File: src/rtl/hc148_event_decoder.sv
// Receive side of an HC148 priority encoder: synchronise and debounce {Code,GS,EO},
// rebuild the active-low line vector and queue index changes in an event FIFO.
module hc148_event_decoder #(
   parameter int unsigned STABLE_CYCLES = 4,
   parameter int unsigned FIFO_DEPTH    = 4
) (
   input  logic                        clk,
   input  logic                        rst,
   input  logic [2:0]                  Code,
   input  logic                        GS,
   input  logic                        EO,
   input  logic                        Clear,
   output logic [7:0]                  DataOut,
   output logic                        Active,
   output logic                        Fault,
   output logic                        EvtValid,
   input  logic                        EvtReady,
   output logic [2:0]                  EvtCode,
   output logic [$clog2(FIFO_DEPTH):0] EvtCount,
   output logic                        Overflow
);

   localparam int unsigned AW = $clog2(FIFO_DEPTH);
   localparam logic [AW:0] FULL_COUNT = (AW + 1)'(FIFO_DEPTH);
   localparam logic [7:0]  CNT_MAX = 8'(STABLE_CYCLES - 1);
   localparam logic [4:0]  DISABLED_VEC = 5'b11111;

   typedef enum logic [1:0] {
      ST_IDLE,
      ST_ACTIVE,
      ST_FAULT
   } state_t;

   logic [4:0]    sync1, samp, filt;
   logic [7:0]    stable_cnt;
   state_t        state;
   logic [2:0]    last_idx;
   logic [2:0]    idx;
   logic          f_active, f_illegal, push;
   logic [2:0]    mem [FIFO_DEPTH];
   logic [AW-1:0] wr_ptr, rd_ptr;
   logic          full, pop, wr_en;

   // The incoming sample (sync1) is compared with the current one so that
   // F is updated exactly 2 + STABLE_CYCLES cycles after an input change.
   always_ff @(posedge clk) begin
      if (rst) begin
         sync1      <= DISABLED_VEC;
         samp       <= DISABLED_VEC;
         filt       <= DISABLED_VEC;
         stable_cnt <= '0;
      end else begin
         sync1 <= {Code, GS, EO};
         samp  <= sync1;
         if (sync1 != samp) begin
            stable_cnt <= '0;
         end else if (stable_cnt != CNT_MAX) begin
            stable_cnt <= stable_cnt + 8'd1;
         end else begin
            filt <= samp;
         end
      end
   end

   always_comb begin
      idx       = ~filt[4:2];
      f_active  = !filt[1] && filt[0];
      f_illegal = !filt[1] && !filt[0];
      push      = f_active && ((state != ST_ACTIVE) || (idx != last_idx));
   end

   always_ff @(posedge clk) begin
      if (rst) begin
         state    <= ST_IDLE;
         last_idx <= '0;
         DataOut  <= '1;
         Active   <= 1'b0;
         Fault    <= 1'b0;
      end else begin
         DataOut <= f_active ? ~(8'b1 << idx) : 8'hFF;
         Active  <= f_active;
         Fault   <= f_illegal;
         if (f_illegal) begin
            state <= ST_FAULT;
         end else if (f_active) begin
            state    <= ST_ACTIVE;
            last_idx <= idx;
         end else begin
            state <= ST_IDLE;
         end
      end
   end

   assign full     = (EvtCount == FULL_COUNT);
   assign EvtValid = (EvtCount != '0);
   assign pop      = EvtValid && EvtReady;
   assign wr_en    = push && (!full || pop);
   assign EvtCode  = EvtValid ? mem[rd_ptr] : 3'd0;

   always_ff @(posedge clk) begin
      if (!rst && !Clear && wr_en) begin
         mem[wr_ptr] <= idx;
      end
   end

   always_ff @(posedge clk) begin
      if (rst || Clear) begin
         wr_ptr   <= '0;
         rd_ptr   <= '0;
         EvtCount <= '0;
         Overflow <= 1'b0;
      end else begin
         if (wr_en) begin
            wr_ptr <= wr_ptr + AW'(1);
         end
         if (pop) begin
            rd_ptr <= rd_ptr + AW'(1);
         end
         if (push && full && !pop) begin
            Overflow <= 1'b1;
         end
         case ({wr_en, pop})
            2'b10:   EvtCount <= EvtCount + (AW + 1)'(1);
            2'b01:   EvtCount <= EvtCount - (AW + 1)'(1);
            default: EvtCount <= EvtCount;
         endcase
      end
   end

endmodule
File: config.mk
export PLATFORM = asap7
export DESIGN_NAME = hc148_event_decoder
export DESIGN_NICKNAME = d
export VERILOG_FILES = /design/src/rtl/hc148_event_decoder.sv
export SDC_FILE = /design/constraint.sdc
export NUM_CORES = 1
export LEC_CHECK = 0
export ABC_AREA = 1
export BUFFER_PORTS_ARGS = -buffer_cell BUFx2_ASAP7_75t_R
export CAP_MARGIN = 20
export CORE_MARGIN = 1.5
export CORE_UTILIZATION = 55
export CORNER = TC
export DETAILED_ROUTE_END_ITERATION = 10
export GPL_TIMING_DRIVEN = 0
export PLACE_DENSITY = 0.78
export SLEW_MARGIN = 10
export SYNTH_ARGS = -nofsm -noshare
export SYNTH_HDL_FRONTEND = slang
export SYNTH_SLANG_ARGS = --single-unit
export TNS_END_PERCENT = 5
File: constraint.sdc
# times in ps, capacitances in fF
create_clock -name clk -period 630 [get_ports clk]
set_input_delay 94.5 -clock clk [delete_from_list [all_inputs] [get_ports clk]]
set_output_delay 94.5 -clock clk [all_outputs]
set_load 10 [all_outputs]
==> results.yml, run 1 <==
run_status:
  status: "finished clean"
pwr:
  switchingPower_uw: 41.53
  leakage_nw: 42.19
  p_int_uw: 151.4
  p_sw_share_pct: 21.52
  clkPwrFrac_pct: 39.1
  power_frac_seq_pct: 57.8
  pwr-share-comb_pct: 3.1
  p_per_area_nw_per_um2: 4426
  ir_worst_vdd_mv: 1.067
cells_and_area:
  diodes: 0
  final_net_count: 334
  areaGrowthSynthToFinish_pct: 13.13
  post-route-util_pct: 64.72
  fillers: 354
  layout-drive-gt1-share_pct: 30.09
  final_common_cell: "DFFHQNx1"
  final_cell_mix: "DFFHQNx1, INVx1, BUFx2"
route:
  routed_wl_um: 548
  drtAntennaViolNets: 0
  route.detailed.drc: 0
  routed_via_density: 5.956
  dr.first_iter.drc_count: 47
  wl_per_cell_um: 1.409
  vias: 2317
  first_pass_iters: 4
critical_path:
  crit_fanout: 7
  cp.required_ps: 536
  start_kind: "register"
  crit_path_end_kind: "output port"
  critPathKind: "reg2out"
  critPathArrivalTime_ps: 274
placed_design:
  io_buffer_count: 25
  dp_hpwl_um: 430.5
  place_congestion: 0.5408
logic_synthesis:
  yosysTopAreaCellShare_pct: 44.65
  syn_area_per_cell_um2: 0.1333
  synth_ff_type: "DFFHQNx1"
  yosysSeqAreaShare_pct: 44.65
  syn_area_um2: 38.54
  ys_warn_count: 1
  synth.area.top_cells: "DFFHQNx1, AO21x1, NAND2x1"
  netlist.top_cell.by_area: "DFFHQNx1"
  async_reset_ff_share_pct: 0
  synth_cell_types: 28
  ys_ff_latch: 59
  synth_nets: 298
  syn_inst: 289
clocking:
  cts_max_level: 3
  cts_hold_buf: 0
  cts_setup_buffers: 0
  clk_root_buffer_cell: "BUFx2"
  insertion_delay_ps: 61
  cts_buffers: 9
  cts_buffer_depth: 2
  cts_resized: 0
  path_clk_slew_ps: 28
  clkSinkCount: 59
  cts_tree: "done"
timing:
  drv_slew: 0
  max_freq_mhz: 2712
  period_needed_ps: 368.7
  setup_viol_count_final: 0
  fin_crit_sh_pct: 58.53
  fin_setup_tns_ps: 0
  slew-limit-headroom_pct: 67.83
  grt_setup_unrepaired: "no"
  clock_skew_ps: 4.986
  worst_pin_slew_ps: 103.0
  hold_violations: 0
grt:
  grt_max_degree: 11
  grt_pass1_vias: 2342
  grt_usage_pct: 5.912
  grt_pass1_wl_um: 967
  grt_overflow: 0
job:
  cap_viol_max_count: 0
floorplanning:
  io_pins: 27
  core_area_um2: 67.36
  start_util_pct: 57.21
  die_x_um: 11.37
  fp.dieArea_um2: 129.3
  chipHeight_um: 11.37
  num_rows: 30
min_path:
  hp-class: "reg2reg"
==> final timing paths <==
check,start,to,slack [ps],cells after the start
worst max register to register,filt[4],mem[1][0],340,8
worst min register to register,sync1[2],samp[2],49,1
worst min-delay path,sync1[2],samp[2],49,1
worst max-delay path,register,EvtCode[0],261,5
==> power groups by stage <==
stage	logic, mW	registers, mW	clock network (mW)
after floorplan	0.00487	0.116	0
after global placement	0.00604	0.116	0
after detailed placement	0.00610	0.116	0
after CTS	0.00611	0.112	0.0762
after global routing	0.00630	0.112	0.0798
final	0.00602	0.112	0.0754
==> worst max-delay path: stages, from the launching register on <==
cell      delay, ps
DFFHQNx1         76
INVx1            32
AO21x1           29
AO21x1           24
AOI21x1          12
BUFx2            39
==> metrics by stage <==
| stage | setup WS, ps | hold WS [ps] | area (µm²) | std cells | total power, mW |
|---|---|---|---|---|---|
| after floorplan | 346.0 | 51.47 | 38.53 | 289 | 0.1211 |
| after global routing | 246.2 | 44.73 | 43.59 | 389 | 0.1977 |
| final | 261.3 | 48.90 | 43.59 | 389 | 0.1930 |
| after global placement | 331.7 | 52.19 | 42.11 | 374 | 0.1223 |
| after detailed placement | 330.0 | 52.55 | 42.11 | 374 | 0.1224 |
| after CTS | 259.1 | 49.49 | 43.59 | 389 | 0.1939 |
==> registers in the layout, summed over array words and instances (netlist names), named ones only <==
register	flops
Active	1
DataOut	8
EvtCount	3
Fault	1
Overflow	1
filt	5
last_idx	3
mem	12
rd_ptr	2
samp	5
stable_cnt	8
state	1
sync1	5
wr_ptr	2
==> cell type report <==
cell class	instances	area (µm²)	share of cell area (%)
Sequential cell	59	17.20	39.46
Multi-Input combinational cell	178	18.75	43.01
Timing Repair Buffer	25	1.823	4.181
Clock buffer	15	1.487	3.411
Buffer	4	0.3791	0.8696
Inverter	48	2.202	5.050
Tap cell	60	1.750	4.013
==> kinds of logic (layout without fill, tap and decap cells) <==
kind of cell | after synthesis | after routing | share of synthesized area, %
compound gates | 62 | 62 | 16.50
flops | 59 | 59 | 44.65
buf+inv | 52 | 92 | 6.697
simple gates | 102 | 102 | 26.22
xor+xnor | 14 | 14 | 5.940
==> synth_stat cells (3+ instances only) <==
library cell,number
AO21x1,24
OA21x2,6
NAND2x2,12
INVx2,5
NAND3x1,4
NAND2x1,24
AOI21x1,15
AND2x2,7
XOR2x2,4
DFFHQNx1,59
OR2x2,5
NOR2x1,10
AO21x2,6
XNOR2x2,7
XOR2x1,3
OAI21x1,11
AND3x1,11
INVx1,42
OR3x1,23
==> layer usage <==
metal	GRT usage [%]	routed length (µm)	vias to the layer above
M1	-	-	993
M2	10.82	197	1223
M3	12.80	298	73
M4	2.921	33	28
M5	2.165	18	0
M6	0	0	0
M7	0	0	-
Note: power is estimated with default switching activity, not from simulation.
==> run 2, diff against run 1 <==
- CORE_UTILIZATION: 55 -> 53
- PLACE_DENSITY: 0.78 -> 0.79
- clock period: 630 -> 310 ps (I/O delays scaled with it)
==> results.yml, run 2 (synthesized netlist as in run 1, its figures left out) <==
run_status:
  status: "finished clean"
critical_path:
  cp_cell_sequence: "INVx1 -> AO21x1 -> AO21x1 -> AOI21x1 -> BUFx2"
  critical_path.max_stage_delay_ps: 61
  critical_path.slowest_cell: "DFFHQNx1"
  regToRegStartpoint: "filt[4]"
  critPathKind: "reg2out"
  cp_common_cell: "AO21x1"
  critPathArrivalTime_ps: 251
  start_kind: "register"
  crit_fanout: 6
  cp.required_ps: 264
  rr_endpoint: "mem[0][0]"
  rr_worst_depth: 8
  reg2reg_slack_ps: 21
  crit_path_end: "EvtCode[2]"
  crit_path_end_kind: "output port"
route:
  drtAntennaViolNets: 0
  routed_wl_um: 580
  wl_per_cell_um: 1.454
  route.detailed.drc: 0
  vias: 2389
  dr.first_iter.drc_count: 48
  first_pass_iters: 2
  routed_via_density: 5.987
cells_and_area:
  diodes: 0
  largest_reg_flops: 12
  final_common_cell: "DFFHQNx1"
  stdcell_area_um2: 44.45
  multiInputGateArea_um2: 18.75
  fillers: 366
  areaGrowthSynthToFinish_pct: 15.36
  layout-drive-gt1-share_pct: 31.75
  seq_area_um2: 17.20
  final_cell_mix: "DFFHQNx1, INVx1, BUFx2"
  final_net_count: 341
  top_register: "mem"
  biggestRegsByFlops: "mem x12, DataOut x8, stable_cnt x8"
  post_layout_nonfiller_instances: 399
timing:
  grt_setup_unrepaired: "no"
  hold_violations: 0
  period_needed_ps: 297.0
  worst_pin_slew_ps: 106.9
  clock_skew_ps: 5.329
  slew-limit-headroom_pct: 66.59
  fin_hold_ws_ps: 12.69
  fin_crit_sh_pct: 95.81
  fin_setup_tns_ps: 0
  setup_viol_count_final: 0
  drv_slew: 0
  max_freq_mhz: 3367
clocking:
  cts_buffers: 9
  cts_tree: "done"
  cts_buffer_depth: 2
  path_clk_slew_ps: 30
  insertion_delay_ps: 61
  cts_max_level: 3
  clkSinkCount: 59
  clk_root_buffer_cell: "BUFx2"
grt:
  grt_usage_pct: 5.573
  grt_max_degree: 11
  grt_overflow: 0
  grt_pass1_wl_um: 973
  grt_pass1_vias: 2360
pwr:
  p_per_area_nw_per_um2: 9307
  total_power_uw: 413.8
  ir_worst_vdd_mv: 2.749
  leakage_nw: 43.38
placed_design:
  dp_hpwl_um: 443.1
  place_congestion: 0.5422
  dpl-instance-area_um2: 42.17
  io_buffer_count: 25
  placed_cells: 376
floorplanning:
  fp.dieArea_um2: 132.8
  core_area_um2: 70.96
  io_pins: 27
  num_rows: 31
  chipHeight_um: 11.53
  die_x_um: 11.53
  start_util_pct: 54.30
job:
  cap_viol_max_count: 0
min_path:
  hp-class: "in2reg"
[run 2: per-layer routing]
metal / track usage (%) / wire [µm] / vias up
M1: - / - / 1008
M2: 9.925 / 212 / 1282
M3: 12.50 / 314 / 72
M4: 1.991 / 30 / 27
M5: 2.546 / 23 / 0
M6: 0 / 0 / 0
M7: 0 / 0 / -
[run 2: area by class of cell]
cell class              count  area share [%]
clock inverters             2          0.3280
inverters                  48           4.952
multi-input cells         178           42.18
clock buffers              14           3.608
plain buffers               4          0.8527
flip-flops and latches     59           38.70
repair buffers             32           5.313
well taps                  62           4.067
[run 2: report_power, final]
| group | switching (mW) | internal, mW |
|---|---|---|
| Combinational | 0.00607 | 0.00727 |
| Sequential | 0.00183 | 0.225 |
| Clock | 0.0822 | 0.0916 |
[run 2: what timing repair did]
action                     in CTS  in global routing
setup buffers                   2                  0
setup endpoints to repair       3                  0
hold endpoints to repair        0                  5
gates resized for setup         0                  0
hold buffers                    0                  5
[run 2: critical path: cells and delay by family (launching register included)]
| family | cells | cell delay [ps] |
|---|---|---|
| flip-flops | 1 | 61 |
| AO/OA/AOI/OAI | 3 | 64 |
| buffers and inverters | 2 | 63 |
[run 2: per-stage QoR]
step	util (%)	worst slack, ps
after detailed placement	59.42	23.39
after global placement	59.42	24.15
after floorplan	-	39.67
after global routing	62.65	0.4955
final	62.65	12.99
after CTS	62.13	10.02
[run 2: worst min-delay path by stage]
stage | startpoint | to | slack (ps) | cells past startpoint
floorplan | sync1[0] | samp[0] | 51 | 1
global placement | sync1[1] | samp[1] | 52 | 1
detailed placement | sync1[0] | samp[0] | 53 | 1
CTS | Code[0] | sync1[2] | 0.6 | 2
global route | rst | Active | 7 | 2
finish | rst | Active | 13 | 2
